<file path="src/rtl/apb_pkg.sv">
// Shared APB definitions: FSM state encoding, default widths and the
// register addresses decoded by the APB-to-SPI slave bridge.
package apb_pkg;

   localparam int unsigned APB_ADDR_W      = 16;
   localparam int unsigned APB_DATA_W      = 32;
   localparam int unsigned APB_TIMEOUT_CYC = 255;

   // Register map of the APB-to-SPI bridge
   localparam int unsigned DATA_ADDR = 1;
   localparam int unsigned CMD_ADDR  = 2;

   typedef enum logic [1:0] {
      IDLE   = 2'd0,
      SETUP  = 2'd1,
      ACCESS = 2'd2
   } apb_state_e;

endpackage

</file>
<file path="src/rtl/apb_requester.sv">
// APB3 requester: converts a valid/ready command into one APB transfer and
// returns read data / error status on a held response interface.
// Optional macro APB_TIMEOUT_EN aborts an ACCESS phase that waits
// TIMEOUT_CYC cycles without pready.
module apb_requester
   import apb_pkg::*;
#(
   parameter int unsigned ADDR_W      = APB_ADDR_W,
   parameter int unsigned DATA_W      = APB_DATA_W,
   parameter int unsigned TIMEOUT_CYC = APB_TIMEOUT_CYC
) (
   input  logic              clk,
   input  logic              rst,
   input  logic              req_valid,
   output logic              req_ready,
   input  logic              req_write,
   input  logic [ADDR_W-1:0] req_addr,
   input  logic [DATA_W-1:0] req_wdata,
   output logic              rsp_valid,
   input  logic              rsp_ready,
   output logic [DATA_W-1:0] rsp_rdata,
   output logic              rsp_err,
   output logic              psel,
   output logic              penable,
   output logic              pwrite,
   output logic [ADDR_W-1:0] paddr,
   output logic [DATA_W-1:0] pwdata,
   input  logic [DATA_W-1:0] prdata,
   input  logic              pready,
   input  logic              pslverr
);

   apb_state_e        state_q;
   logic              psel_q;
   logic              penable_q;
   logic              pwrite_q;
   logic [ADDR_W-1:0] paddr_q;
   logic [DATA_W-1:0] pwdata_q;
   logic              rsp_valid_q;
   logic [DATA_W-1:0] rsp_rdata_q;
   logic              rsp_err_q;
   logic [DATA_W-1:0] rsp_rdata_d;
   logic              req_fire;

   // A new command is taken only once the previous response has been consumed
   assign req_ready   = (state_q == IDLE) && !rsp_valid_q;
   assign req_fire    = req_valid && req_ready;
   assign rsp_rdata_d = pwrite_q ? '0 : prdata;

`ifdef APB_TIMEOUT_EN
   localparam int unsigned CNT_W =
      ($clog2(TIMEOUT_CYC + 1) > 8) ? $clog2(TIMEOUT_CYC + 1) : 8;
   localparam logic [CNT_W-1:0] CNT_LAST = CNT_W'(TIMEOUT_CYC - 1);
   localparam logic [CNT_W-1:0] CNT_ONE  = CNT_W'(1);

   logic [CNT_W-1:0] wait_cnt_q;
   logic             timeout_hit;

   // The limit is hit on the ACCESS cycle whose increment would reach TIMEOUT_CYC
   assign timeout_hit = (wait_cnt_q == CNT_LAST);
`endif

   // Transfer FSM with registered APB and response outputs
   always_ff @(posedge clk or negedge rst) begin
      if (!rst) begin
         state_q     <= IDLE;
         psel_q      <= 1'b0;
         penable_q   <= 1'b0;
         pwrite_q    <= 1'b0;
         paddr_q     <= '0;
         pwdata_q    <= '0;
         rsp_valid_q <= 1'b0;
         rsp_rdata_q <= '0;
         rsp_err_q   <= 1'b0;
`ifdef APB_TIMEOUT_EN
         wait_cnt_q  <= '0;
`endif
      end else begin
         if (rsp_valid_q && rsp_ready) begin
            rsp_valid_q <= 1'b0;
         end
         case (state_q)
            IDLE: begin
               if (req_fire) begin
                  pwrite_q <= req_write;
                  paddr_q  <= req_addr;
                  pwdata_q <= req_wdata;
                  psel_q   <= 1'b1;
                  state_q  <= SETUP;
               end
            end
            SETUP: begin
               penable_q <= 1'b1;
               state_q   <= ACCESS;
`ifdef APB_TIMEOUT_EN
               wait_cnt_q <= '0;
`endif
            end
            ACCESS: begin
               if (pready) begin
                  psel_q      <= 1'b0;
                  penable_q   <= 1'b0;
                  rsp_valid_q <= 1'b1;
                  rsp_err_q   <= pslverr;
                  rsp_rdata_q <= rsp_rdata_d;
                  state_q     <= IDLE;
`ifdef APB_TIMEOUT_EN
               end else if (timeout_hit) begin
                  psel_q      <= 1'b0;
                  penable_q   <= 1'b0;
                  rsp_valid_q <= 1'b1;
                  rsp_err_q   <= 1'b1;
                  rsp_rdata_q <= '0;
                  state_q     <= IDLE;
               end else begin
                  wait_cnt_q <= wait_cnt_q + CNT_ONE;
`endif
               end
            end
            default: begin
               psel_q    <= 1'b0;
               penable_q <= 1'b0;
               state_q   <= IDLE;
            end
         endcase
      end
   end

   assign psel      = psel_q;
   assign penable   = penable_q;
   assign pwrite    = pwrite_q;
   assign paddr     = paddr_q;
   assign pwdata    = pwdata_q;
   assign rsp_valid = rsp_valid_q;
   assign rsp_rdata = rsp_rdata_q;
   assign rsp_err   = rsp_err_q;

endmodule

</file>
<file path="config.mk">
export PLATFORM = ihp-sg13g2
export DESIGN_NAME = apb_requester
export DESIGN_NICKNAME = d
export VERILOG_FILES = /design/src/rtl/apb_pkg.sv /design/src/rtl/apb_requester.sv
export SDC_FILE = /design/constraint.sdc
export NUM_CORES = 1
export LEC_CHECK = 0
export BUFFER_PORTS_ARGS = -buffer_cell sg13g2_buf_2
export CORE_MARGIN = 25
export CORE_UTILIZATION = 43
export CTS_CLUSTER_SIZE = 8
export DETAILED_ROUTE_END_ITERATION = 12
export MAX_ROUTING_LAYER = Metal4
export PLACE_DENSITY_LB_ADDON = 0.05
export RECOVER_POWER = 25
export SETUP_SLACK_MARGIN = 0.2
export SYNTH_ARGS = -nofsm -noshare
export SYNTH_HDL_FRONTEND = slang
export SYNTH_SLANG_ARGS = --single-unit
</file>
<file path="constraint.sdc">
create_clock -name clk -period 0.9 [get_ports clk]
set_input_delay 0.09 -clock clk [delete_from_list [all_inputs] [get_ports clk]]
set_output_delay 0.09 -clock clk [all_outputs]
set_load 0.005 [all_outputs]
</file>
* Yosys cells after proc, flatten, opt, wreduce, memory -nomap -nowiden *
Index checks and enable logic that the tools add are counted.
Widths: inputs -> output; s select.

word-level totals
  output and inout bits = 86
  register bits after elaboration = 87

cells by class
  mux-type cells = 11
  reductions and logical operators = 10
  bitwise operators = 2
  equal/unequal tests = 4

operators with widths
  cell                count
  $mux 32             1
  $reduce_and 2->1    4
  $pmux 1 s3          2
  $pmux 2 s3          1
  $mux 1              5
  $mux 2              2
  $ne 2x2->1 const B  2
  $logic_and 1x1->1   3
  $reduce_and 3->1    1
  $eq 2x1->1 const B  1
  $eq 2x2->1 const B  1
  $logic_not 2->1     1
  $not 1->1           2
  $logic_not 1->1     1

* Longest topological paths before layout *
Gate-level depths: netlist of run 1.

  depth in word-level cells = 5
  depth in mapped cells = 6

* Least setup slack after synthesis of run 1 *
Ideal clock, no wire load.

  path kind = flip-flop to flip-flop
  start point = register state_q[1]
  end point = register pwrite_q, in the netlist pwrite
  period minus slack after synthesis = 0.839 ns
  stages on the path, launching flop included = 6
  setup time = 0.122 ns
  path buffers = 2
  path slack = 0.061 ns
  required time = 0.778 ns
  arrival = 0.717 ns
  cells stage by stage = dfrbpq_1 > nor2_2 > nand3_1 > buf_4 > buf_16 > mux2_1

on the way
  word-level cells in the longest chain between the ends = 4

ends and longest elaborated chain
  what                                 line                                      text
  start: declaration                   apb_requester.sv:33                       apb_state_e state_q;
  start signal: assignment             apb_requester.sv:66                       state_q <= IDLE;
  start signal: assignment             apb_requester.sv:89                       state_q <= SETUP;
  start signal: assignment             apb_requester.sv:94                       state_q <= ACCESS;
  $logic_not 2->1 *                    apb_requester.sv:46, apb_requester.sv:82
  $logic_and 1x1->1                    apb_requester.sv:46                       assign req_ready = (state_q == IDLE) && !rsp_valid_q;
  $logic_and 1x1->1                    apb_requester.sv:47                       assign req_fire = req_valid && req_ready;
  $reduce_and 2->1 (no source line) *  --
  end signal: assignment               apb_requester.sv:85                       pwrite_q <= req_write;
  end: declaration                     apb_requester.sv:36                       logic pwrite_q;

Mark *: on every way between the ends. The rest lies on a longest branch, timed or not.
A chain may end at the register's enable or synchronous reset.

* Final worst setup path of run 1 *
  start point = register state_q[1]
  end point = register pwdata_q[27], in the netlist pwdata[27]

on the way
  word-level cells in the longest chain between the ends = 4

ends and longest elaborated chain
  what                                 line                                      text
  $logic_not 2->1 *                    apb_requester.sv:46, apb_requester.sv:82
  $logic_and 1x1->1                    apb_requester.sv:46
  $logic_and 1x1->1                    apb_requester.sv:47
  $reduce_and 2->1 (no source line) *  --
  end signal: assignment               apb_requester.sv:87                       pwdata_q <= req_wdata;
  end: declaration                     apb_requester.sv:38                       logic [DATA_W-1:0] pwdata_q;

Marks and branches as above.

==> results of run 1 <==
## cells by family (layout without fill, tap and decap cells)
family / after synthesis / in the layout
buf+inv: 21 / 443
compound gates: 36 / 36
mux: 51 / 51
simple gates: 70 / 70
flops: 87 / 87
## layout make-up
type	instances	area, µm²	area share
Clock buffer	17	392	0.0327
Clock inverter	9	49.0	0.00408
Inverter	4	25.4	0.00212
Multi-Input combinational cell	157	1900	0.158
Sequential cell	87	4320	0.360
Timing Repair Buffer	413	5310	0.443
## registers in the layout (all words and copies together), names as in the netlist
name and count:
rsp_err 1, psel 1, penable 1, pwdata 32, state_q 2, pwrite 1, paddr 16, rsp_rdata 32
rsp_valid 1
## routing by layer
layer,share of wire,vias to the layer above,global-route usage
Metal5,0,-,-
Metal4,0.037,0,0.00123
Metal3,0.37,64,0.112
Metal2,0.59,1533,0.220
Metal1,-,1805,-
## per-stage QoR
step,total power [µW],std cells,hold WS (ps),TNS (ps)
detailed placement,12400,468,235,-116
global route,18700,687,184,-2860
global placement,12400,467,235,-52.2
CTS,16700,661,1.42,-47.1
finish,17800,687,167,-225
floorplan,10700,265,164,0
## critical path, cell delays in order, from the launching register on
cell      delay (ps)
dfrbpq_2         200
nor2_2            60
nand3_1          110
buf_2            120
buf_16            90
buf_16            80
mux2_1           140
## power breakdown
group / switching (µW) / internal (µW)
Clock: 1020 / 1370
Sequential: 603 / 7720
Combinational: 2370 / 4730
Total: 3990 / 13800
## repair_timing
action / 4_1_cts / 5_1_grt
hold buffers: 84 / 2
pin swaps: 10 / 9
endpoints found under the setup margin: 171 / 173
setup buffers: 83 / 24
resized for setup: 68 / 56
endpoints found under the hold margin: 85 / 2
## cell usage in the layout, fill, tap and decap left out
cell type	netlist	routed
o21ai_1	36	36
inv_2	1	2
buf_16	5	19
nand3b_1	1	1
buf_2	0	160
nor2_2	1	2
nor3_2	0	1
dfrbpq_2	0	32
buf_4	6	5
buf_1	6	114
buf_8	0	46
inv_1	3	11
dfrbpq_1	87	55
nand2_2	0	16
mux2_1	51	51
nand2_1	33	17
dlygate4sd3_1	0	86
nand2b_1	32	32
nand3_1	1	1
## how the worst max path moves through the flow
| stage | to | start | cells after the start |
|---|---|---|---|
| finish | pwdata[27]$_DFFE_PN0P_ | state_q[1]$_DFFE_PN0P_ | 6 |
| global route | pwdata[27]$_DFFE_PN0P_ | state_q[1]$_DFFE_PN0P_ | 6 |
| CTS | req_ready | state_q[0]$_DFFE_PN0P_ | 3 |
| detailed placement | pwdata[30]$_DFFE_PN0P_ | state_q[1]$_DFFE_PN0P_ | 5 |
| global placement | pwdata[27]$_DFFE_PN0P_ | state_q[1]$_DFFE_PN0P_ | 5 |
| floorplan | pwrite$_DFFE_PN0P_ | state_q[1]$_DFFE_PN0P_ | 5 |
==> metrics.txt, run 1 <==
DR iter-0 viols 180; total CTS buffers 17; Routed WL between 15,000 and 20,000 µm; CTS tree done; drt pass-1 iters 4; Worst Hold Class primary input to asynchronous set/reset pin; DRC Markers 0; register area share after synthesis 0.658; Ports 173; Worst-path clk slew roughly 30 ps; f_max 1080 MHz; status finished, violations left; Post-Syn Area ~6500 µm²; DPL Wire Length about 12,000 µm; crit path launch type flop; failing checks fanout limit, setup timing; placed inst area 8290 µm²; Yosys top cell by area dfrbpq_1; Die Y-Extent between 150 and 200 µm; Vias roughly 3.4k; largest net degree at the start of global routing 17; pins over their fanout limit 1; Mapped Cells 265; antenna violations before repair 0; Worst setup EP type flop; FF-to-FF Start state_q[1]$_DFFE_PN0P_; Synth Register Bits 87; RSZ-0062 raised after global routing true; clk_skew roughly 4.7 ps; syn_nets roughly 350; r2r worst-path depth 6; Final WS setup -30.2 ps; first-pass GRT wire length 25,600 µm; Final Hold Vio Count 0; TAP cells 0; complex-gate fraction of the synthesized area 0.0504; CP max FO 8; top cell type's share of synthesized area 0.658; Core ar. 14,700 µm²; Final Max Tran Viols 0; r2r endpoint pwdata[27]$_DFFE_PN0P_; Clock Tree Buf Depth 2; max cap viols 0; kind of critical path flop to flop; Metal4 routed WL roughly 720 µm; global router's overall resource usage 0.111; crit share post-route 1.03; worst endpoint data arrival time 1140 ps; Ys Warns 1; Vias per Instance a little under 5; layout net count around 770; synthesis-to-finish area growth 85.3%; DR WL/cell roughly 29 µm; XOR/XNOR Fraction of Synth Area 0; required time of the critical path between 1000 and 1500 ps; worst slew pin tran between 200 and 250 ps; RD Place Congestion 0.652; peak supply drop 0.0244 V; n_diodes 0; antenna viol nets, final 0; Clk Latency, worst-skew pair about 340 ps; Root Buffer buf_4; Post-synth top cells 87 x dfrbpq_1, 51 x mux2_1, 36 x o21ai_1; Avg Cell Area, Syn around 24 µm²; multiplexer share of the synthesized area 0.143; Die W 173 µm; fraction of layout cells with a size suffix above 1 0.412; clock sink count 87; predominant post-synthesis flop cell dfrbpq_1; main combinational cell family by area after synthesis multiplexers; Site Rows 32; Leakage about 0.32 µW; Initial Utilization 0.439; most frequent cell after synthesis dfrbpq_1; I/O Buffers 172; leading post-synthesis cells by cell area dfrbpq_1 66%, mux2_1 14%, o21ai_1 5.0%; post-synthesis cell type count 15; Util after Layout 0.813; worst reg2reg setup slack -30 ps; # setup viols final 22; minimum clock period approximately 930 ps; vias in the first global route about 3.5k; H-tree depth 4; pwr/cell area between 1000 and 1500 nW/µm²; pre-CTS setup slack -19.9 ps; fin area roughly 12,000 µm²; GRT overflow 0; Die ar. between 20,000 and 30,000 µm²; Slew HR 0.901; # fillers 499; Metal3 Wirelength around 7300 µm; Simple-Gate Fraction of Synth Area 0.0894; routed length on Metal2 ~12,000 µm
Note: power is estimated with default switching activity, not from simulation.
==> run 2, diff against run 1 <==
- BUFFER_PORTS_ARGS: -buffer_cell sg13g2_buf_2 -> default
- CORE_UTILIZATION: 43 -> 54
- DONT_BUFFER_PORTS: default -> 1
- MAX_ROUTING_LAYER: Metal4 -> default
==> run 2 against run 1 <==
  * The flow finishes with violations (hold timing, fanout limit, setup timing)
  * Final area decreased by 27%
  * Combinational power decreased by 52%
  * Hold slack got worse by 310 ps
  * Die area decreased by 15%
  * Flip-flop and latch count unchanged
  * Sequential power increased by 3.2%
  * Non-clock buffer count decreased by 286
  * Critical path depth unchanged
  * Sequential share of layout area increased by 12 points
  * Wire length decreased by 25%
  * Count of clock-buffer cells in the layout unchanged
  * Critical endpoint is now pwdata[7]$_DFFE_PN0P_
  * Highest routed layer unchanged
==> metrics.txt, run 2 (synthesized netlist as in run 1, its figures left out) <==
status finished, violations left; failing checks hold timing, fanout limit, setup timing; # setup viols final 16 (-27%); hold_ws -139 ps (-306 ps); P_int 11,300 µW (-18%); first-pass GRT wire length 20,800 µm (-19%); cell count after placement 280 (-40%); Psw 3010 µW (-25%); Die ar. 25,400 µm² (-15%); crit path launch type flop; Leakage 0.269 µW (-16%); placed inst area 6470 µm² (-22%); layout net count 481 (-37%); clk_skew 2.54 ps (-2.18 ps); worst slew pin tran 187 ps (-60.4 ps); RD Place Congestion 0.550 (-16%); Die Y-Extent 159 µm (-7.6%); minimum clock period 918 ps (-12.6 ps); worst reg2reg setup slack -20 ps (about the same); Slew HR 0.925 (+0.0241); crit-path max cell delay 200 ps (about the same); Clk Latency, worst-skew pair 330 ps (about the same); fin area 8800 µm² (-27%); DR WL/cell 36.7 µm (+28%); n_diodes 0 (unchanged); CP max FO 8 (unchanged); Clock Tree Buf Depth 2 (unchanged); required time of the critical path 1110 ps (about the same); GRT overflow 0 (unchanged); Die W 159 µm (-7.6%); routed length on Metal2 8210 µm (-30%); worst endpoint data arrival time 1130 ps (about the same); Metal4 routed WL 219 µm (-70%); crit-path cells nor2_2 -> nand3_1 -> buf_2 -> buf_8 -> buf_16 -> mux2_1; H-tree depth 4 (unchanged); r2r endpoint pwdata[7]$_DFFE_PN0P_; CP max-delay cell dfrbpq_2; Worst-path clk slew 30 ps (about the same); r2r worst-path depth 6 (unchanged); Metal3 Wirelength 6300 µm (-14%); f_max 1090 MHz (+1.4%); Switching Share 0.210 (-0.0139); Root Buffer buf_4; drt pass-1 iters 4 (unchanged); antenna viol nets, final 0 (unchanged); DPL Wire Length 10,400 µm (-14%); FF-to-FF Start state_q[0]$_DFFE_PN0P_; synthesis-to-finish area growth 36.0%; area of the multi-input gates 1890 µm² (-0.57%); # fillers 406 (-19%); DR iter-0 viols 116 (-36%); Final Hold Vio Count 87 (+87); Worst setup EP type flop; pwr/cell area 1630 nW/µm² (+9.6%); vias in the first global route 2,481 (-29%); Ports 173 (unchanged); clock share of power 0.162 (+0.028); crit share post-route 1.02 (-0.0140); Cell Count, Final, Fillers Out 401 (-42%); combinational share of power 0.238 (-0.160); CTS tree done; fraction of layout cells with a size suffix above 1 0.167 (-0.245); power share of the sequential group 0.600 (+0.133); highest routed layer Metal4; antenna violations before repair 0 (unchanged); Final WS setup -17.7 ps (+12.6 ps); pins over their fanout limit 1 (unchanged); Vias 2,343 (-31%); setup_tns -96.5 ps (+128 ps); total CTS buffers 17 (unchanged); Site Rows 28 (-13%); max cap viols 0 (unchanged); Worst Setup SP state_q[0]$_DFFE_PN0P_; TAP cells 0 (unchanged); CP endpoint pwdata[7]$_DFFE_PN0P_; RSZ-0062 raised after global routing true; clock sink count 87 (unchanged); Final Max Tran Viols 0 (unchanged); Initial Utilization 0.561 (+0.122); peak supply drop 0.0159 V (-35%); Core ar. 11,500 µm² (-22%); largest net degree at the start of global routing 88 (+71); most frequent cells in the layout 84 x dlygate4sd3_1, 84 x dfrbpq_1, 51 x mux2_1; Routed WL 14,700 µm (-25%); kind of critical path flop to flop; Worst Hold Class primary input to asynchronous set/reset pin; Util after Layout 0.763 (-0.0503); DRC Markers 0 (unchanged); global router's overall resource usage 0.0763 (-0.0345); Vias per Instance 5.84 (+18%); I/O Buffers 0 (-100%); area of all sequential standard cells 4270 µm² (-1.2%)
[run 2: timing repair]
item | CTS | global route
pin swaps | 5 | 13
setup endpoints to repair | 85 | 90
resized for setup | 23 | 29
hold endpoints to repair | 174 | 89
hold buffers | 83 | 1
setup buffers | 7 | 4
[run 2: power groups by stage]
stage / clock (µW) / sequential, µW / combinational [µW]
final: 2330 / 8590 / 3410
after global placement: 0 / 8720 / 2350
after CTS: 2380 / 8670 / 2930
after global routing: 2520 / 8820 / 3680
after detailed placement: 0 / 8710 / 2410
after floorplan: 0 / 8190 / 2490
[run 2: final cells by class]
class | count | area share
Multi-Input combinational cell | 157 | 0.215
Sequential cell | 87 | 0.485
Clock buffer | 17 | 0.0445
Inverter | 4 | 0.00289
Clock inverter | 9 | 0.00557
Timing Repair Buffer | 127 | 0.248
[run 2: worst min path at each step]
stage	startpoint	endpoint	slack, ps
6_report	rst	pwdata[10]$_DFFE_PN0P_	-140
5_1_grt	rst	pwdata[10]$_DFFE_PN0P_	-150
4_1_cts	rst	pwdata[10]$_DFFE_PN0P_	-120
3_5_place_dp	rsp_ready	rsp_valid$_DFF_PN0_	170
3_3_place_gp	rsp_ready	rsp_valid$_DFF_PN0_	170
2_1_floorplan	rsp_ready	rsp_valid$_DFF_PN0_	160
[run 2: metrics by stage]
step	setup slack, ps	power (µW)
final	-17.7	14300
after global placement	35.8	11100
after CTS	40.1	14000
after floorplan	96.7	10700
after global routing	-94.0	15000
after detailed placement	20.5	11100
[run 2: worst max-delay path: cells and delay by family, from the launching register on]
kind / cells / cell delay [ps]
buffers and inverters: 3 / 280
flip-flops: 1 / 200
multiplexers: 1 / 130
AND/OR/NAND/NOR: 2 / 180
[run 2: layer usage]
layer | track usage | vias to the layer above
Metal5 | 0 | -
Metal4 | 0 | 0
Metal3 | 0.119 | 32
Metal2 | 0.195 | 1082
Metal1 | - | 1229
==> run 3, diff against run 2 <==
- CORE_UTILIZATION: 54 -> 40
- TNS_END_PERCENT: default -> 100
==> run 3 against run 2 <==
  * The flow finishes with violations (hold timing, fanout limit)
  * Global-route usage decreased by 1.2 points
  * Clock power increased by 6%
  * Final cell count up 2.0%
  * Register-to-register slack improved by 30 ps
  * Fmax rose by 3.1%
  * Via count down 2.5%
  * Critical endpoint is now pwdata[17]$_DFFE_PN0P_
  * Highest routed layer unchanged
==> metrics.txt, run 3 (synthesized netlist as in run 1, its figures left out) <==
r2r endpoint pwdata[17]$_DFFE_PN0P_; hold_ws -139 ps (+0.227 ps); pre-CTS setup slack 13.7 ps (-6.79 ps); TAP cells 0 (unchanged); Worst setup EP type flop; Slew HR 0.925 (about the same); total CTS buffers 17 (unchanged); Root Buffer buf_4; kind of critical path flop to flop; DPL Wire Length 10,800 µm (+3.7%); n_diodes 0 (unchanged); FF-to-FF Start state_q[1]$_DFFE_PN0P_; vias in the first global route 2,580 (+4.0%); fraction of layout cells with a size suffix above 1 0.205 (+0.0383); max cap viols 0 (unchanged); Site Rows 33 (+18%); crit path launch type flop; synthesis-to-finish area growth 44.7%; H-tree depth 4 (unchanged); Core ar. 15,800 µm² (+37%); largest net degree at the start of global routing 88 (unchanged); Final WS setup 9.68 ps (+27.3 ps); most frequent cells in the layout 84 x dlygate4sd3_1, 77 x dfrbpq_1, 51 x mux2_1; clk_skew 6.03 ps (+3.49 ps); antenna violations before repair 0 (unchanged); DR iter-0 viols 99 (-15%); pins over their fanout limit 1 (unchanged); Die Y-Extent 177 µm (+11%); global router's overall resource usage 0.0641 (-0.0122); r2r worst-path depth 6 (unchanged); required time of the critical path 1110 ps (about the same); Vias per Instance 5.59 (-4.4%); Clk Latency, worst-skew pair 340 ps (about the same); CP max FO 8 (unchanged); commonest non-fill, non-tap cell in the layout dlygate4sd3_1; RSZ-0062 raised after global routing true; I/O Buffers 0 (unchanged); f_max 1120 MHz (+3.1%); RD Place Congestion 0.573 (+4.1%); CTS tree done; worst endpoint data arrival time 1100 ps (-30 ps); worst slew pin tran 187 ps (-0.405 ps); Ports 173 (unchanged); worst reg2reg setup slack 10 ps (+30 ps); drt pass-1 iters 4 (unchanged); GRT overflow 0 (unchanged); first-pass GRT wire length 21,300 µm (+2.4%); Die W 177 µm (+11%); Clock Tree Buf Depth 2 (unchanged); crit share post-route 0.989 (-0.0304); peak supply drop 0.0200 V (+26%); antenna viol nets, final 0 (unchanged); Util after Layout 0.593 (-0.171); DRC Markers 0 (unchanged); hold_buf cts 84 (+1.2%); status finished, violations left; DR WL/cell 36.8 µm (about the same); Die ar. 31,400 µm² (+23%); failing checks hold timing, fanout limit; clock sink count 87 (unchanged); Leakage 0.509 µW (+89%); Initial Utilization 0.410 (-0.152); Routed WL 15,000 µm (+2.1%); Final Hold Vio Count 87 (unchanged); # fillers 732 (+80%); Worst Hold Class primary input to asynchronous set/reset pin; Vias 2,285 (-2.5%); pwr/cell area 1630 nW/µm² (about the same); Final Max Tran Viols 0 (unchanged); # setup viols final 0 (-16); Worst-path clk slew 40 ps (about the same); layout net count 483 (+0.42%); minimum clock period 890 ps (-27.3 ps)
-- run 3: cell types whose count changed in the layout (fill, tap and decap cells not counted), sizes merged --
| cell | before | now |
|---|---|---|
| buf | 60 | 68 |
-- run 3: how the worst max path moves through the flow --
stage / startpoint / to / slack, ps / depth (start not counted)
global route: state_q[0]$_DFFE_PN0P_ / pwdata[22]$_DFFE_PN0P_ / -50 / 6
floorplan: state_q[1]$_DFFE_PN0P_ / pwrite$_DFFE_PN0P_ / 100 / 5
global placement: state_q[1]$_DFFE_PN0P_ / pwdata[23]$_DFFE_PN0P_ / 50 / 5
CTS: state_q[0]$_DFFE_PN0P_ / req_ready / 20 / 2
finish: state_q[1]$_DFFE_PN0P_ / pwdata[17]$_DFFE_PN0P_ / 10 / 6
detailed placement: state_q[1]$_DFFE_PN0P_ / pwdata[20]$_DFFE_PN0P_ / 10 / 5
-- run 3: report_power, final --
group          switching (µW)  total, µW  internal [µW]
sequential                931       8570           7640
clock                    1030       2470           1440
combinational            1240       4200           2960
total                    3190      15200          12000
-- run 3: metal layers --
metal,up-vias,global-route usage,wire [µm]
Metal2,1043,0.160,8370
Metal5,-,0,0
Metal4,0,0,45
Metal1,1234,-,-
Metal3,8,0.103,6620
-- run 3: area by class of cell --
class                      count  area, µm²  share of cell area
clock buffer                  23        435              0.0465
timing repair buffer         129       2660               0.284
multi-input combinational    157       1910               0.204
clock inverter                 9       49.0             0.00523
sequential                    87       4280               0.457
inverter                       4       29.0             0.00310
-- run 3: what timing repair did --
action / 4_1_cts / 5_1_grt
pin swaps: 5 / 4
gates resized for setup: 63 / 21
endpoints found under the hold margin: 173 / 87
setup endpoints to repair: 88 / 95
setup buffers: 10 / 1
-- run 3: per-stage QoR --
stage                     TNS [ps]  area [µm²]  power (µW)  hold slack, ps  cells
after floorplan                  0        6660       10700             164    265
after global placement           0        6510       11200             172    282
after detailed placement         0        6510       11200             185    282
after CTS                        0        9220       15200            -113    408
after global routing         -1170        9370       16000            -155    409
final                            0        9370       15200            -139    409
-- run 3: worst max-delay path, cell delays in order, from the launching register on --
cell,delay [ps]
dfrbpq_2,200
nor2_2,60
nand3_1,90
buf_4,110
buf_16,90
buf_16,80
mux2_1,130
